This run uses the IHP SG13G2 PDK with a modified .lib file. The gates' delay, capacitance and power values were changed, so the results differ from those of the original IHP SG13G2. The other PDK files (.lef, .gds, wire RC) are unchanged.

--- src/rtl/orangecrab_reset_ctrl.sv ---
// Reboot sequencer: arbitrates reboot requesters, qualifies the winner, runs a
// cancellable warn-blink hold-off, then latches do_reset until rst.
module orangecrab_reset_ctrl #(
    parameter int N_REQ          = 3,
    parameter int QUAL_CYCLES    = 4800000,
    parameter int HOLDOFF_CYCLES = 48000000,
    parameter int WARN_PERIOD    = 2400000
) (
    input  logic             clk,
    input  logic             rst,
    input  logic [N_REQ-1:0] req,
    input  logic [N_REQ-1:0] req_mask,
    input  logic             cancel,
    output logic [N_REQ-1:0] grant,
    output logic             busy,
    output logic             warn,
    output logic             do_reset
);

    // state   | meaning
    // IDLE    | waiting for an eligible request
    // QUALIFY | granted request must stay high for QUAL_CYCLES samples
    // HOLDOFF | cancellable countdown, warn blinking
    // FIRE    | do_reset latched until rst
    localparam logic [1:0] IDLE    = 2'd0;
    localparam logic [1:0] QUALIFY = 2'd1;
    localparam logic [1:0] HOLDOFF = 2'd2;
    localparam logic [1:0] FIRE    = 2'd3;

    localparam int MAX_QH  = (QUAL_CYCLES > HOLDOFF_CYCLES) ? QUAL_CYCLES : HOLDOFF_CYCLES;
    localparam int MAX_ALL = (MAX_QH > WARN_PERIOD) ? MAX_QH : WARN_PERIOD;
    localparam int CW      = $clog2(MAX_ALL + 1);

    localparam logic [CW-1:0] QUAL_LAST = CW'(QUAL_CYCLES - 1);
    localparam logic [CW-1:0] HOLD_LAST = CW'(HOLDOFF_CYCLES - 1);
    localparam logic [CW-1:0] WARN_LAST = CW'(WARN_PERIOD - 1);

    logic [1:0]       state;
    logic [CW-1:0]    cnt;
    logic [CW-1:0]    warn_cnt;
    logic [N_REQ-1:0] blocked;
    logic [N_REQ-1:0] eligible;
    logic [N_REQ-1:0] pick;

    assign eligible = req & req_mask & ~blocked;
    // isolate the lowest set bit: index 0 has highest priority
    assign pick     = eligible & (~eligible + 1'b1);

    always_ff @(posedge clk) begin
        if (rst) begin
            state    <= IDLE;
            grant    <= '0;
            busy     <= 1'b0;
            warn     <= 1'b0;
            do_reset <= 1'b0;
            cnt      <= '0;
            warn_cnt <= '0;
            blocked  <= '0;
        end else begin
            // a blocked source is released once its request is seen low
            blocked <= blocked & req;
            case (state)
                IDLE: begin
                    if (|eligible) begin
                        state <= QUALIFY;
                        grant <= pick;
                        busy  <= 1'b1;
                        cnt   <= '0;
                    end
                end
                QUALIFY: begin
                    if (cancel) begin
                        state   <= IDLE;
                        blocked <= (blocked & req) | grant;
                        grant   <= '0;
                        busy    <= 1'b0;
                        cnt     <= '0;
                    end else if (!(|(req & grant))) begin
                        state <= IDLE;
                        grant <= '0;
                        busy  <= 1'b0;
                        cnt   <= '0;
                    end else if (cnt == QUAL_LAST) begin
                        state    <= HOLDOFF;
                        cnt      <= '0;
                        warn_cnt <= '0;
                        warn     <= 1'b1;
                    end else begin
                        cnt <= cnt + 1'b1;
                    end
                end
                HOLDOFF: begin
                    if (cancel) begin
                        state    <= IDLE;
                        blocked  <= (blocked & req) | grant;
                        grant    <= '0;
                        busy     <= 1'b0;
                        warn     <= 1'b0;
                        cnt      <= '0;
                        warn_cnt <= '0;
                    end else if (cnt == HOLD_LAST) begin
                        state    <= FIRE;
                        do_reset <= 1'b1;
                        warn     <= 1'b0;
                        cnt      <= '0;
                        warn_cnt <= '0;
                    end else begin
                        cnt <= cnt + 1'b1;
                        if (warn_cnt == WARN_LAST) begin
                            warn     <= ~warn;
                            warn_cnt <= '0;
                        end else begin
                            warn_cnt <= warn_cnt + 1'b1;
                        end
                    end
                end
                default: begin
                    do_reset <= 1'b1;
                end
            endcase
        end
    end

endmodule

--- config.mk ---
export PLATFORM = ihp-sg13g2
export DESIGN_NAME = orangecrab_reset_ctrl
export DESIGN_NICKNAME = d
export VERILOG_FILES = /design/src/rtl/orangecrab_reset_ctrl.sv
export SDC_FILE = /design/constraint.sdc
export NUM_CORES = 1
export LEC_CHECK = 0
export BUFFER_PORTS_ARGS = -buffer_cell sg13g2_buf_1
export CORE_ASPECT_RATIO = 2
export CORE_UTILIZATION = 45
export DETAILED_ROUTE_END_ITERATION = 8
export LIB_FILES = /design/modified/sg13g2_stdcell_typ_1p20V_25C.lib
export REMOVE_ABC_BUFFERS = 1
export SLEW_MARGIN = 10
export SYNTH_ARGS = -nofsm -noshare
export SYNTH_HDL_FRONTEND = slang
export SYNTH_SLANG_ARGS = --single-unit
export TNS_END_PERCENT = 10
--- constraint.sdc ---
create_clock -name clk -period 2.46 [get_ports clk]
set_input_delay 0.492 -clock clk [delete_from_list [all_inputs] [get_ports clk]]
set_output_delay 0.492 -clock clk [all_outputs]
set_load 0.01 [all_outputs]
--- ihp-sg13g2_excerpts/config.mk ---
# Excerpt of ihp-sg13g2/config.mk
# A value set with ?= is a default, which the design's own settings replace.
export DONT_USE_CELLS += \
sg13g2_lgcp_1 \
sg13g2_sighold \
sg13g2_slgcp_1 \
sg13g2_dfrbp_2
export MIN_ROUTING_LAYER    ?= Metal2
export MAX_ROUTING_LAYER    ?= Metal5
--- ihp-sg13g2_excerpts/tech.lef ---
# Excerpt of ihp-sg13g2/lef/sg13g2_tech.lef
LAYER Metal1
  TYPE ROUTING ;
  DIRECTION HORIZONTAL ;
  PITCH 0.42 ;
  WIDTH 0.16 ;
END Metal1
LAYER Metal2
  TYPE ROUTING ;
  DIRECTION VERTICAL ;
  PITCH 0.48 ;
  WIDTH 0.20 ;
END Metal2
LAYER Metal3
  TYPE ROUTING ;
  DIRECTION HORIZONTAL ;
  PITCH 0.42 ;
  WIDTH 0.20 ;
END Metal3
LAYER Metal4
  TYPE ROUTING ;
  DIRECTION VERTICAL ;
  PITCH 0.48 ;
  WIDTH 0.20 ;
END Metal4
LAYER Metal5
  TYPE ROUTING ;
  DIRECTION HORIZONTAL ;
  PITCH 0.42 ;
  WIDTH 0.20 ;
END Metal5
# Excerpt of ihp-sg13g2/lef/sg13g2_stdcell.lef
SITE CoreSite
  CLASS CORE ;
  SIZE 0.48 BY 3.78 ;
END CoreSite
--- ihp-sg13g2_excerpts/setRC.tcl ---
# Excerpt of ihp-sg13g2/setRC.tcl
# kohm/um and pF/um, for estimates until the routed wires are extracted.
set_layer_rc -layer Metal2 -resistance 2.53519E-03 -capacitance 1.69121E-04
set_layer_rc -layer Metal3 -resistance 1.54329E-03 -capacitance 1.82832E-04
set_layer_rc -layer Metal4 -resistance 6.31424E-04 -capacitance 1.66454E-04
set_layer_rc -layer Metal5 -resistance 6.84051E-04 -capacitance 8.57431E-05
set_wire_rc -signal -resistance 2.07259E-03 -capacitance 1.73072E-04
set_wire_rc -clock -resistance 2.48603E-03 -capacitance 1.44812E-04
--- ihp-sg13g2_excerpts/modified/cells.lib ---
/* modified .lib: these are not the original PDK's values */
/* An excerpt, not the whole library; the values are the modified ones that the flow read. Cells:
   for some kinds of gate, the type with the most total area after synthesis of the first run. It
   also covers part of the worst setup path after layout of the first run. Some of that path's arcs
   have their delay table, with only the index points near the path's slews and loads. Further
   tables are examples, with their first few index points only. Other cells, attributes and tables
   are omitted. */
/* /design/modified/sg13g2_stdcell_typ_1p20V_25C.lib (modified) */
library (sg13g2_stdcell_typ_1p20V_25C) {
  delay_model : table_lookup;
  capacitive_load_unit (1,pf);
  leakage_power_unit : "1pW";
  time_unit : "1ns";
  voltage_unit : "1V";
  nom_voltage : 1.2;
  power_lut_template (POWER_7x7ds1) {
    variable_1 : input_transition_time;
    variable_2 : total_output_net_capacitance;
  }
  lu_table_template (TIMING_DELAY_7x7ds1) {
    variable_1 : input_net_transition;
    variable_2 : total_output_net_capacitance;
  }
  power_lut_template (passive_POWER_7x1ds1) {
    variable_1 : input_transition_time;
  }
  cell (sg13g2_a21oi_1) {
    area : 9.072;
    cell_leakage_power : 202.624;
    pin (Y) {
      direction : "output";
      function : "!((A1*A2)+B1)";
      timing () {
        related_pin : "A1";
        timing_sense : negative_unate;
        timing_type : combinational;
        cell_rise (TIMING_DELAY_7x7ds1) {
          index_1 ("0.0186, 0.0966");
          index_2 ("0.001, 0.0234, 0.039");
          values ( \
            "0.0272079, 0.103648, 0.155867", \
            "0.0421357, 0.122474, 0.174939" \
          );
        }
      }
      internal_power () {
        related_pin : "B1";
        rise_power (POWER_7x7ds1) {
          index_1 ("0.0186, 0.0966, 0.174");
          index_2 ("0.001, 0.0234");
          values ( \
            "0.00138901, 0.00166615", \
            "0.00135219, 0.00151201", \
            "0.00144758, 0.00146459" \
          );
        }
      }
    }
    pin (A1) {
      direction : "input";
      capacitance : 0.00277281;
    }
    pin (A2) {
      direction : "input";
      capacitance : 0.00280553;
    }
    pin (B1) {
      direction : "input";
      capacitance : 0.00264803;
    }
  }
  cell (sg13g2_and2_1) {
    area : 9.072;
    cell_leakage_power : 324.76;
    pin (X) {
      direction : "output";
      function : "(A*B)";
    }
    pin (A) {
      direction : "input";
      capacitance : 0.00256799;
    }
    pin (B) {
      direction : "input";
      capacitance : 0.00256148;
    }
  }
  cell (sg13g2_and4_1) {
    area : 14.5152;
    pin (X) {
      direction : "output";
      function : "(A*B*C*D)";
      timing () {
        related_pin : "B";
        timing_sense : positive_unate;
        timing_type : combinational;
        cell_rise (TIMING_DELAY_7x7ds1) {
          index_1 ("0.0186, 0.0966, 0.174");
          index_2 ("0.001, 0.0234, 0.039");
          values ( \
            "0.108446, 0.179177, 0.217399", \
            "0.133489, 0.204463, 0.243086", \
            "0.153476, 0.225692, 0.264472" \
          );
        }
      }
    }
    pin (A) {
      direction : "input";
      capacitance : 0.00239347;
    }
    pin (B) {
      direction : "input";
      capacitance : 0.00252075;
    }
    pin (C) {
      direction : "input";
      capacitance : 0.0025161;
    }
    pin (D) {
      direction : "input";
      capacitance : 0.00252414;
    }
  }
  cell (sg13g2_buf_1) {
    area : 7.2576;
    cell_leakage_power : 242.697;
    pin (X) {
      direction : "output";
      function : "A";
      timing () {
        related_pin : "A";
        timing_sense : positive_unate;
        timing_type : combinational;
        cell_rise (TIMING_DELAY_7x7ds1) {
          index_1 ("0.0186, 0.0966");
          index_2 ("0.001, 0.0234, 0.039");
          values ( \
            "0.0337966, 0.0784142, 0.108046", \
            "0.0564225, 0.101475, 0.131155" \
          );
        }
      }
    }
    pin (A) {
      direction : "input";
      capacitance : 0.00167491;
    }
  }
  cell (sg13g2_dfrbpq_1) {
    area : 48.9888;
    cell_leakage_power : 627.935;
    pin (Q) {
      direction : "output";
      function : "IQ";
      timing () {
        related_pin : "CLK";
        timing_sense : non_unate;
        timing_type : rising_edge;
        cell_rise (TIMING_DELAY_7x7ds1) {
          index_1 ("0.0186, 0.0966");
          index_2 ("0.0234, 0.039, 0.0648");
          values ( \
            "0.17946, 0.214546, 0.272761", \
            "0.210359, 0.245539, 0.303463" \
          );
        }
      }
    }
    pin (CLK) {
      direction : "input";
      capacitance : 0.0025758;
      internal_power () {
        rise_power (passive_POWER_7x1ds1) {
          index_1 ("0.0186, 0.0966");
          values ( \
            "0.0109363, 0.0105539" \
          );
        }
      }
    }
    pin (D) {
      direction : "input";
      capacitance : 0.00132025;
    }
    pin (RESET_B) {
      direction : "input";
      capacitance : 0.00473059;
    }
    ff (IQ,IQN) {
      clear : "RESET_B'";
      clocked_on : "CLK";
      next_state : "D";
    }
  }
  cell (sg13g2_inv_1) {
    area : 5.4432;
    cell_leakage_power : 105.215;
    pin (Y) {
      direction : "output";
      function : "!(A)";
      timing () {
        related_pin : "A";
        timing_sense : negative_unate;
        timing_type : combinational;
        cell_rise (TIMING_DELAY_7x7ds1) {
          index_1 ("0.0186, 0.0966, 0.174");
          index_2 ("0.001, 0.0234");
          values ( \
            "0.0185082, 0.0764072", \
            "0.0358501, 0.114641", \
            "0.0445134, 0.144927" \
          );
        }
      }
    }
    pin (A) {
      direction : "input";
      capacitance : 0.00246601;
    }
  }
  cell (sg13g2_nand2_1) {
    area : 7.2576;
    cell_leakage_power : 182.803;
    pin (Y) {
      direction : "output";
      function : "!(A*B)";
    }
    pin (A) {
      direction : "input";
      capacitance : 0.00202015;
    }
    pin (B) {
      direction : "input";
      capacitance : 0.00208468;
    }
  }
  cell (sg13g2_nand4_1) {
    area : 10.8864;
    pin (Y) {
      direction : "output";
      function : "!(A*B*C*D)";
      timing () {
        related_pin : "B";
        timing_sense : negative_unate;
        timing_type : combinational;
        cell_fall (TIMING_DELAY_7x7ds1) {
          index_1 ("0.0966, 0.174");
          index_2 ("0.001, 0.0234, 0.039");
          values ( \
            "0.0786546, 0.227792, 0.327369", \
            "0.0935842, 0.252392, 0.352701" \
          );
        }
      }
    }
    pin (A) {
      direction : "input";
      capacitance : 0.00200972;
    }
    pin (B) {
      direction : "input";
      capacitance : 0.00210724;
    }
    pin (C) {
      direction : "input";
      capacitance : 0.00212035;
    }
    pin (D) {
      direction : "input";
      capacitance : 0.00209954;
    }
  }
  cell (sg13g2_nor2_1) {
    area : 7.2576;
    cell_leakage_power : 160.042;
    pin (Y) {
      direction : "output";
      function : "!(A+B)";
    }
    pin (A) {
      direction : "input";
      capacitance : 0.00297987;
    }
    pin (B) {
      direction : "input";
      capacitance : 0.00286068;
    }
  }
  cell (sg13g2_nor2_2) {
    area : 10.8864;
    pin (Y) {
      direction : "output";
      function : "!(A+B)";
      timing () {
        related_pin : "B";
        timing_sense : negative_unate;
        timing_type : combinational;
        cell_fall (TIMING_DELAY_7x7ds1) {
          index_1 ("0.174, 0.3294");
          index_2 ("0.0234, 0.039, 0.0648");
          values ( \
            "0.0857766, 0.107543, 0.137075", \
            "0.114269, 0.143294, 0.18225" \
          );
        }
      }
    }
    pin (A) {
      direction : "input";
      capacitance : 0.00568725;
    }
    pin (B) {
      direction : "input";
      capacitance : 0.00549223;
    }
  }
  cell (sg13g2_o21ai_1) {
    area : 9.072;
    cell_leakage_power : 233.018;
    pin (Y) {
      direction : "output";
      function : "!((A1+A2)*B1)";
      timing () {
        related_pin : "A1";
        timing_sense : negative_unate;
        timing_type : combinational;
        cell_rise (TIMING_DELAY_7x7ds1) {
          index_1 ("0.0186, 0.0966");
          index_2 ("0.001, 0.0234, 0.039");
          values ( \
            "0.0574837, 0.192319, 0.284646", \
            "0.0819995, 0.220188, 0.312758" \
          );
        }
      }
      internal_power () {
        related_pin : "B1";
        rise_power (POWER_7x7ds1) {
          index_1 ("0.0186, 0.0966");
          index_2 ("0.001, 0.0234, 0.039");
          values ( \
            "0.00148448, 0.00193465, 0.00192797", \
            "0.00135005, 0.00172776, 0.00176192" \
          );
        }
      }
    }
    pin (A1) {
      direction : "input";
      capacitance : 0.00330412;
    }
    pin (A2) {
      direction : "input";
      capacitance : 0.00327379;
    }
    pin (B1) {
      direction : "input";
      capacitance : 0.00314544;
    }
  }
  cell (sg13g2_or4_1) {
    area : 14.5152;
    cell_leakage_power : 212.226;
    pin (X) {
      direction : "output";
      function : "(A+B+C+D)";
      timing () {
        related_pin : "A";
        timing_sense : positive_unate;
        timing_type : combinational;
        cell_rise (TIMING_DELAY_7x7ds1) {
          index_1 ("0.0186, 0.0966");
          index_2 ("0.001, 0.0234, 0.039");
          values ( \
            "0.0344505, 0.0699674, 0.0925018", \
            "0.0564213, 0.0918602, 0.114402" \
          );
        }
      }
    }
    pin (A) {
      direction : "input";
      capacitance : 0.00186325;
    }
    pin (B) {
      direction : "input";
      capacitance : 0.00179795;
    }
    pin (C) {
      direction : "input";
      capacitance : 0.00177436;
    }
    pin (D) {
      direction : "input";
      capacitance : 0.00171525;
    }
  }
  cell (sg13g2_tiehi) {
    area : 7.2576;
    cell_leakage_power : 63.8727;
    pin (L_HI) {
      direction : "output";
      function : "1";
    }
  }
  cell (sg13g2_xor2_1) {
    area : 14.5152;
    cell_leakage_power : 356.697;
    pin (X) {
      direction : "output";
      function : "(A^B)";
      timing () {
        related_pin : "A";
        timing_sense : non_unate;
        timing_type : combinational;
        cell_rise (TIMING_DELAY_7x7ds1) {
          index_1 ("0.0186, 0.0966, 0.174");
          index_2 ("0.001, 0.0234, 0.039");
          values ( \
            "0.0311249, 0.101054, 0.148947", \
            "0.04629, 0.118597, 0.166646", \
            "0.0555705, 0.133364, 0.181816" \
          );
        }
      }
    }
    pin (A) {
      direction : "input";
      capacitance : 0.00488348;
    }
    pin (B) {
      direction : "input";
      capacitance : 0.00436527;
    }
  }
}
# results with the modified .lib
* Use of the excerpt's cells after synthesis of the first run *
cells by type
  cell              count  area (um2)
  dfrbpq_1          63     3,086.3
  a21oi_1           44     399.2
  o21ai_1           41     372.0
  nor2_1            40     290.3
  nand2_1           37     268.5
  buf_1             30     217.7
  nand4_1           17     185.1
  xor2_1            12     174.2
  inv_1             18     98.0
  and2_1            10     90.7
  and4_1            6      87.1
  or4_1             5      72.6
  nor2_2            1      10.9
  tiehi             1      7.3
  other types (18)  127    1,394.8
  total             452    6,754.6

* Slew, load and delay along the final worst setup path of the first run *
Extracted parasitics: loads include the wires, and delays are computed at the effective capacitance, not at the whole load.

launch
  kind = register to register
  launch clock arrival = 0.1627 ns

arc by arc
  cell      arc     edges       input wire delay (ns)  input transition (ns)  load capacitance (pF)  arc delay (ns)  output arrival (ns)
  dfrbpq_1  CLK->Q  rise->rise  0.0000                 0.0154                 0.0252                 0.1821          0.3448
  and4_1    B->X    rise->rise  0.0005                 0.0878                 0.0285                 0.2141          0.5593
  nand4_1   B->Y    rise->fall  0.0003                 0.1130                 0.0180                 0.1966          0.7563
  nor3_2    A->Y    fall->rise  0.0003                 0.1846                 0.0396                 0.2217          0.9783
  nor2_2    B->Y    rise->fall  0.0007                 0.2117                 0.0368                 0.1124          1.0915
  o21ai_1   A1->Y   fall->rise  0.0004                 0.0793                 0.0353                 0.2839          1.3758
  nor2_1    A->Y    rise->fall  0.0009                 0.3173                 0.0036                 0.0756          1.4523

at the end point
  arrival time = 1.4523 ns
  required time = 2.5194 ns
  path slack = 1.0671 ns

# results with the modified .lib
==> results of run 1 <==
-- area by class of cell --
cell class                      count  area [sq um]  area share (%)
Tie cell                           63           457            5.79
Sequential cell                    63          3090            39.1
Multi-Input combinational cell    331          3250            41.1
Timing Repair Buffer               34           247            3.12
Clock buffer                       18           764            9.67
Inverter                           18          98.0            1.24
-- power groups by stage --
stage / clock, W / sequential [W] / combinational (W)
floorplan: 0 / 0.00143 / 0.000118
global placement: 0 / 0.00144 / 0.000194
detailed placement: 0 / 0.00144 / 0.000195
CTS: 0.000976 / 0.00143 / 0.000197
global route: 0.00102 / 0.00143 / 0.000226
finish: 0.000960 / 0.00143 / 0.000197
-- final timing paths --
kind | start | endpoint | slack (ps) | cells past startpoint
setup / recovery | cnt[0]$_SDFFE_PP0P_ | cnt[20]$_SDFFE_PP0P_ | 1070 | 6
hold reg to reg | do_reset$_SDFFE_PP0P_ | do_reset$_SDFFE_PP0P_ | 210 | 2
setup reg to reg | cnt[0]$_SDFFE_PP0P_ | cnt[20]$_SDFFE_PP0P_ | 1070 | 6
hold / removal | do_reset$_SDFFE_PP0P_ | do_reset$_SDFFE_PP0P_ | 210 | 2
-- flip-flops by register name, indices dropped and copies added, names as in the netlist --
name and flops:
state 2, blocked 3, busy 1, grant 3
warn_cnt 26, do_reset 1, warn 1, cnt 26
-- routing by layer --
metal	track usage (%)	vias to the layer above
Metal1	-	1721
Metal2	21.9	1451
Metal3	8.43	107
Metal4	0.181	0
Metal5	0	-
-- stage by stage --
step                util [%]  total power (W)  hold WS, ps  worst slack [ps]
floorplan                  -          0.00155          194              1200
global placement        48.8          0.00163          203              1050
detailed placement      48.8          0.00163          206              1000
CTS                     54.1          0.00260          209              1050
global route            54.1          0.00268          227               884
finish                  54.1          0.00259          206              1070
-- logic make-up (layout without fill, tap and decap cells) --
logic type                after synthesis  count (layout)  share of synthesized area [%]
buffers and inverters                  57              70                           6.10
and+or+nand+nor                       207             207                           29.2
DFF                                    63              63                           45.7
xor gates and xnor gates               17              17                           3.65
AOI/OAI and AO/OA                     107             107                           15.3
other                                   1              63                          0.107
-- worst register-to-register path, delay by kind of cell, from the launching register on --
family          cells  stage delay, ps
compound gates      1             280
flops               1             180
simple gates        5             820
-- placed cells by master (no fill, tap or decap), drive strengths merged --
| cell | Yosys | final |
|---|---|---|
| dfrbpq | 63 | 63 |
| tiehi | 1 | 63 |
| buf | 39 | 52 |
| a21oi | 44 | 44 |
| o21ai | 41 | 41 |
| nor2 | 41 | 41 |
| nand2 | 38 | 38 |
| nand3 | 19 | 19 |
| nor3 | 19 | 19 |
| inv | 18 | 18 |
| nand3b | 17 | 17 |
| nand4 | 17 | 17 |
| a22oi | 12 | 12 |
| xor2 | 12 | 12 |
| and2 | 10 | 10 |
| a21o | 9 | 9 |
| nand2b | 8 | 8 |
| nor4 | 7 | 7 |
| and4 | 6 | 6 |
| or2 | 6 | 6 |
| nor2b | 6 | 6 |
| or4 | 5 | 5 |
| and3 | 5 | 5 |
| xnor2 | 5 | 5 |
| or3 | 3 | 3 |
| a221oi | 1 | 1 |
==> results_dict.tcl, run 1 <==
set metrics [dict create \
    synth_area_per_cell_sq_um 14.9 \
    slew_headroom_pct 87.3 \
    wl_metal3_microns 3890 \
    area_growth_syn_to_layout_pct 17.0 \
    max_slew.worst_pin.slew_ps 317 \
    mappedNetlistArea_sq_um 6760 \
    cts_tree "built" \
    hold_viol_final 0 \
    vdd_drop_max_mv 1.70 \
    synth_top_area_share_pct 45.7 \
    p_leak_nw 559 \
    wl_metal2_microns 7670 \
    period_minus_slack_ps 1390 \
    maxCapViolations 0 \
    synth.distinct_cells 32 \
    fin_nets 537 \
    synth_common_cells "63 x dfrbpq_1, 44 x a21oi_1, 41 x o21ai_1" \
    setup_viol 0 \
    critPathArrivalTime_ps 1450 \
    setup_tns_ps 0 \
    dr.pass1.iters 4 \
    cts_buffers 17 \
    clkPwrFrac_pct 37.1 \
    swShare_pct 19.0 \
    cp_cell_sequence "and4_1, nand4_1, nor3_2, nor2_2, o21ai_1, nor2_1" \
    final_cells 527 \
    root_buffer "buf_8" \
    cp_max_fo 8 \
    portBuffers 14 \
    ys_ff_latch 63 \
    drv_fanout 1 \
    metal4_length_microns 797 \
    hold_buffers 0 \
    drt-initial-drc-count 244 \
    clock_latency_ps 170 \
    place_area_sq_um 7140 \
    clkTransAtPathRegs_ps 20 \
    maxSlewViolCount 0 \
    htreeDepth 4 \
    p_per_area_nw_per_um2 327 \
    yosysSeqAreaShare_pct 45.7 \
    yosysWarnings 1 \
    design.die.area_sq_um 25300 \
    start_util_pct 46.2 \
    yosysMostFrequentCell "dfrbpq_1" \
    grt_pass1_wl_microns 20100 \
    p_sw_w 0.000492 \
    cts_repair_resize_count 0 \
    grt_pass1_vias 3094 \
    drc 0 \
    synth_area_leaders "dfrbpq_1 46%, a21oi_1 5.9%, o21ai_1 5.5%" \
    cp_data_required_time_ps 2520 \
    crit_buf_inv 0 \
    placed_cells 509 \
    groute.usage.overall_pct 7.28 \
    routedWlPerCell_microns 23.5 \
    cts_setup_buffers 0 \
    endpoint_kind "register" \
    dp_hpwl_microns 9570 \
    fin_skew_ps 6.77 \
    grt_max_degree 17 \
    die_h_microns 208 \
    critical-path-top-delay-family "simple AND/OR/NAND/NOR gates" \
    final_layout_size_suffix_gt1_share_pct 4.55 \
    final_cell_area_sq_um 7900 \
    fin_crit_sh_pct 56.6 \
    hold_path_class "reg2reg" \
    status "finished with violations" \
    combinationalPowerShare_pct 7.6 \
    num_vias 3279 \
    fmax_mhz 718 \
    finalWirelength_microns 12400 \
    diodes 0 \
    antenna_found_initial 0 \
    dr.max_layer_used "Metal4" \
    antenna_left 0 \
    cp_slowest_cell "o21ai_1" \
    violations "fanout limit" \
    overflow 0 \
    rows 45 \
    p_seq_share_pct 55.3 \
    clock-sinks 63 \
    dieWidth_microns 122 \
    rsz0062_at_grt "no" \
    via_per_inst 6.22 \
    core_area_sq_um 14600 \
    synthCells 452 \
    pin_count 15 \
    n_tap_cell 0 \
    start_kind "register" \
    cts.path.max_buffers 2 \
    worstSetupPathType "reg2reg" \
    synth_flop_cell "dfrbpq_1" \
    slowest_delay_ps 280 \
    fill_cells 855 \
    yosysTopAreaCell "dfrbpq_1" \
    p_int_w 0.00209 \
    gp_congestion 0.439 \
]
Note: power is estimated with default switching activity, not from simulation.
==> run 2: changes to the inputs <==
--- a/config.mk
+++ b/config.mk
@@ -5,11 +5,13 @@
 export SDC_FILE = /design/constraint.sdc
 export NUM_CORES = 1
 export LEC_CHECK = 0
+export ABC_AREA = 1
 export BUFFER_PORTS_ARGS = -buffer_cell sg13g2_buf_1
 export CORE_ASPECT_RATIO = 2
 export CORE_UTILIZATION = 45
 export DETAILED_ROUTE_END_ITERATION = 8
 export LIB_FILES = /design/modified/sg13g2_stdcell_typ_1p20V_25C.lib
+export PLACE_DENSITY = 0.66
 export REMOVE_ABC_BUFFERS = 1
 export SLEW_MARGIN = 10
 export SYNTH_ARGS = -nofsm -noshare
==> constraint.sdc (replaced) <==
create_clock -name clk -period 1.12 [get_ports clk]
set_input_delay 0.224 -clock clk [delete_from_list [all_inputs] [get_ports clk]]
set_output_delay 0.224 -clock clk [all_outputs]
set_load 0.01 [all_outputs]
# results with the modified .lib
==> results_dict.tcl, run 2 <==
set metrics [dict create \
    status "finished with violations" \
    violations "fanout limit, setup timing" \
    rrSetupSlack_ps -30 \
    drc 0 \
    yosysMostFrequentCell "inv_1" \
    routedWlPerCell_microns 20.8 \
    vdd_drop_max_mv 6.62 \
    core_area_sq_um 13300 \
    synth_area_leaders "dfrbpq_1 51%, nand2_1 6.6%, nor2_1 6.2%" \
    grt_pass1_wl_microns 18400 \
    design.die.area_sq_um 23400 \
    setup_ws_ps -28.6 \
    portBuffers 14 \
    yosysTopAreaCell "dfrbpq_1" \
    hold_buffers 0 \
    die_h_microns 199 \
    endpoint_kind "register" \
    fin_skew_ps 2.71 \
    n_tap_cell 0 \
    drv_fanout 1 \
    top_regs "cnt (26), warn_cnt (26)" \
    setup.worst_path.start "cnt[0]$_SDFFE_PP0P_" \
    cts_tree "built" \
    cts_buffers 17 \
    root_buffer "buf_8" \
    overflow 0 \
    dieWidth_microns 117 \
    clock-sinks 63 \
    synth_flop_cell "dfrbpq_1" \
    clkTransAtPathRegs_ps 10 \
    max_slew.worst_pin.slew_ps 202 \
    worstSetupPathType "reg2reg" \
    antenna_found_initial 0 \
    holdCritStartpoint "req[1]" \
    rsz0062_at_grt "yes" \
    htreeDepth 4 \
    grt_pass1_vias 2953 \
    dr.pass1.iters 5 \
    fin_crit_sh_pct 103 \
    antenna_left 0 \
    start_util_pct 45.8 \
    final_cells 582 \
    rows 43 \
    ys_ff_latch 63 \
    maxCapViolations 0 \
    placed_cells 545 \
    groute.usage.overall_pct 7.32 \
    place_area_sq_um 6990 \
    grt_max_degree 17 \
    slew_headroom_pct 92.0 \
    hold_path_class "in2reg" \
    mappedNetlistArea_sq_um 6070 \
    synth.distinct_cells 33 \
    drt-initial-drc-count 243 \
    final_layout_size_suffix_gt1_share_pct 13.9 \
    yosysSeqAreaShare_pct 50.8 \
    setup_viol 4 \
    final_cell_area_sq_um 8040 \
    yosysWarnings 1 \
    clock_latency_ps 160 \
    mostFrequentLayoutCells "78 x buf_1, 64 x inv_1, 63 x tiehi" \
    area_growth_syn_to_layout_pct 32.4 \
    p_per_area_nw_per_um2 748 \
    synth_area_per_cell_sq_um 14.5 \
    period_minus_slack_ps 1150 \
    fmax_mhz 871 \
    holdWs_ps 191 \
    via_per_inst 5.70 \
    synthCells 420 \
    cp_data_required_time_ps 1190 \
    fin_nets 592 \
    synth_common_cells "66 x inv_1, 63 x dfrbpq_1, 55 x nand2_1" \
    mostFrequentLayoutCell "buf_1" \
    p_leak_nw 468 \
    critPathArrivalTime_ps 1220 \
    gp_congestion 0.444 \
    pin_count 15 \
    maxSlewViolCount 0 \
    synth_top_area_share_pct 50.8 \
    hold_viol_final 0 \
    num_vias 3316 \
    cp_max_fo 4 \
    dp_hpwl_microns 9320 \
    start_kind "register" \
    finalWirelength_microns 12100 \
    diodes 0 \
    r2r-start "cnt[0]$_SDFFE_PP0P_" \
    cts.path.max_buffers 2 \
]
-- run 2: final timing paths --
path                                    end  cells after the start
setup / recovery       cnt[24]$_SDFFE_PP0P_                     12
setup reg to reg       cnt[24]$_SDFFE_PP0P_                     12
hold / removal        blocked[1]$_SDFF_PP0_                      3
hold reg to reg   warn_cnt[12]$_SDFFE_PP0P_                      2
-- run 2: what timing repair did --
action                     CTS  global route
resized for setup            3            37
setup buffers                1            19
setup endpoints to repair    4            28
pin swaps                    1            13
-- run 2: stage by stage --
step | setup slack [ps] | TNS [ps] | total power (W) | utilization, %
floorplan | 36.6 | 0 | 0.00359 | -
global placement | -37.3 | -50.1 | 0.00391 | 52.7
detailed placement | -73.0 | -141 | 0.00392 | 52.7
CTS | -3.74 | -3.74 | 0.00603 | 58.6
global route | -121 | -843 | 0.00624 | 60.6
finish | -28.6 | -91.9 | 0.00602 | 60.6
-- run 2: worst max-delay path, cell delays in order (launching register included) --
cell and delay, ps:
dfrbpq_2 140, nand2_2 40, or4_1 110, nor3_2 90, nand4_1 110, buf_2 70, nor2b_2 50, nand4_1 120
nor3_2 120, nand3_1 100, buf_1 60, nand2_2 20, nor2_2 20
-- run 2: layout make-up --
| cell class | count | area (sq um) |
|---|---|---|
| fill | 732 | 5220 |
| clock buffer | 18 | 764 |
| sequential | 63 | 3100 |
| inverter | 70 | 406 |
| timing repair buffer | 88 | 662 |
| multi-input combinational | 280 | 2660 |
| tie | 63 | 457 |
-- run 2: cells by family (layout without fill, tap and decap cells) --
logic type	count (synthesis)	count (layout)	share of synthesized area [%]
and+or+nand+nor	206	206	29.3
buffers and inverters	76	176	7.35
DFF	63	63	50.8
AOI/OAI and AO/OA	72	72	11.9
xor gates and xnor gates	2	2	0.478
other	1	63	0.119
-- run 2: per-layer routing --
layer   vias to the layer above  track usage (%)  routed length [microns]
Metal5                        -                0                        0
Metal4                        0            0.248                      879
Metal3                      156             7.60                     3490
Metal2                     1453             23.8                     7710
Metal1                     1707                -                        -
-- run 2: report_power, final --
group	switching (W)	internal [W]
Sequential	0.0000421	0.00316
Combinational	0.000566	0.000173
Clock	0.000678	0.00140
Total	0.00129	0.00473
==> run 3: changes to the inputs <==
--- a/config.mk
+++ b/config.mk
@@ -8,10 +8,11 @@
 export ABC_AREA = 1
 export BUFFER_PORTS_ARGS = -buffer_cell sg13g2_buf_1
 export CORE_ASPECT_RATIO = 2
-export CORE_UTILIZATION = 45
+export CORE_UTILIZATION = 52
+export CTS_CLUSTER_DIAMETER = 120
 export DETAILED_ROUTE_END_ITERATION = 8
 export LIB_FILES = /design/modified/sg13g2_stdcell_typ_1p20V_25C.lib
-export PLACE_DENSITY = 0.66
+export PLACE_DENSITY = 0.71
 export REMOVE_ABC_BUFFERS = 1
 export SLEW_MARGIN = 10
 export SYNTH_ARGS = -nofsm -noshare
==> constraint.sdc (replaced) <==
create_clock -name clk -period 1.4 [get_ports clk]
set_input_delay 0.28 -clock clk [delete_from_list [all_inputs] [get_ports clk]]
set_output_delay 0.28 -clock clk [all_outputs]
set_load 0.01 [all_outputs]
# results with the modified .lib
==> results_dict.tcl, run 3 (synthesis results as in run 2) <==
set metrics [dict create \
    combinationalPowerShare_pct 10.8 \
    groute.usage.overall_pct 7.89 \
    start_util_pct 53.0 \
    slew_headroom_pct 91.6 \
    clkPwrFrac_pct 35.0 \
    max_slew.worst_pin.slew_ps 212 \
    fin_skew_ps 4.35 \
    fin_crit_sh_pct 90.3 \
    violations "fanout limit" \
    endpoint_kind "register" \
    worstSetupPathType "reg2reg" \
    finalWirelength_microns 10900 \
    dpl_worst_slack_ps 129 \
    antenna_left 0 \
    diodes 0 \
    drv_fanout 1 \
    clock-sinks 63 \
    core_area_sq_um 11500 \
    n_tap_cell 0 \
    setup_ws_ps 135 \
    swShare_pct 20.8 \
    mostFrequentLayoutCell "inv_1" \
    portBuffers 14 \
    fmax_mhz 791 \
    grt_max_degree 17 \
    hold_viol_final 0 \
    cts_setup_buffers 0 \
    dieWidth_microns 111 \
    cts.path.max_buffers 2 \
    cts_repair_resize_count 0 \
    p_per_area_nw_per_um2 635 \
    clkTransAtPathRegs_ps 10 \
    p_sw_w 0.000985 \
    p_seq_share_pct 54.2 \
    setup_viol 0 \
    rows 40 \
    hold_buffers 0 \
    die_h_microns 188 \
    gp_congestion 0.447 \
    place_area_sq_um 6670 \
    mostFrequentLayoutCells "66 x inv_1, 63 x dfrbpq_1, 63 x tiehi" \
    pin_count 15 \
    htreeDepth 4 \
    num_vias 3022 \
    drt-initial-drc-count 236 \
    p_leak_nw 374 \
    fin_nets 530 \
    routedWlPerCell_microns 21.0 \
    top_regs "cnt (26), warn_cnt (26)" \
    cts_buffers 17 \
    hold_path_class "reg2reg" \
    grt_pass1_vias 2876 \
    final_layout_size_suffix_gt1_share_pct 7.69 \
    start_kind "register" \
    clock_latency_ps 160 \
    setup_tns_ps 0 \
    period_minus_slack_ps 1260 \
    power.total_w 0.00473 \
    status "finished with violations" \
    rsz0062_at_grt "no" \
    drc 0 \
    maxCapViolations 0 \
    grt_pass1_wl_microns 17800 \
    p_int_w 0.00374 \
    design.die.area_sq_um 20900 \
    final_cell_area_sq_um 7440 \
    dr.pass1.iters 4 \
    cp_max_fo 7 \
    maxSlewViolCount 0 \
    root_buffer "buf_8" \
    vdd_drop_max_mv 7.32 \
    overflow 0 \
    via_per_inst 5.81 \
    cts_tree "built" \
    critPathArrivalTime_ps 1330 \
    antenna_found_initial 0 \
    cp_data_required_time_ps 1470 \
    area_growth_syn_to_layout_pct 22.5 \
    dp_hpwl_microns 8900 \
]
run 3: path summary, 6_finish.rpt:
kind                                                from                       end  slack (ps)  depth (start not counted)
worst max-delay path                 cnt[2]$_SDFFE_PP0P_      cnt[22]$_SDFFE_PP0P_         140                         12
worst min-delay path            warn_cnt[3]$_SDFFE_PP0P_  warn_cnt[3]$_SDFFE_PP0P_         210                          2
worst max register to register       cnt[2]$_SDFFE_PP0P_      cnt[22]$_SDFFE_PP0P_         140                         12
worst min register to register  warn_cnt[3]$_SDFFE_PP0P_  warn_cnt[3]$_SDFFE_PP0P_         210                          2
run 3: metrics by stage:
stage	std cells	util [%]	hold slack, ps
after floorplan	476	-	194
after global placement	502	58.2	203
after detailed placement	502	58.2	208
after CTS	520	64.8	211
after global routing	520	64.9	219
final	520	64.9	210
run 3: area by class of cell:
| class | instances | area [sq um] |
|---|---|---|
| Sequential cell | 63 | 3090 |
| Timing Repair Buffer | 26 | 191 |
| Fill cell | 594 | 4020 |
| Clock buffer | 18 | 764 |
| Tie cell | 63 | 457 |
| Inverter | 70 | 403 |
| Multi-Input combinational cell | 280 | 2540 |
run 3: metal layers:
layer | track usage, % | vias up | wire [microns]
Metal3 | 8.43 | 113 | 3250
Metal1 | - | 1581 | -
Metal2 | 24.7 | 1328 | 6910
Metal5 | 0 | - | 0
Metal4 | 0.358 | 0 | 788
run 3: worst max-delay path: stages (launching register included):
cell	delay [ps]
dfrbpq_1	180
inv_8	30
or4_1	120
nor3_2	100
nand2_2	60
nor2_1	80
nand4_1	140
nand2_2	100
nand3_1	140
nand2_1	90
inv_1	70
nand2_1	40
a21oi_1	20
run 3: power by group through the flow:
| stage | registers [W] | logic [W] | clock network, W |
|---|---|---|---|
| 2_1_floorplan | 0.00257 | 0.000298 | 0 |
| 3_3_place_gp | 0.00257 | 0.000494 | 0 |
| 3_5_place_dp | 0.00257 | 0.000506 | 0 |
| 4_1_cts | 0.00256 | 0.000511 | 0.00169 |
| 5_1_grt | 0.00257 | 0.000592 | 0.00176 |
| 6_report | 0.00256 | 0.000513 | 0.00165 |
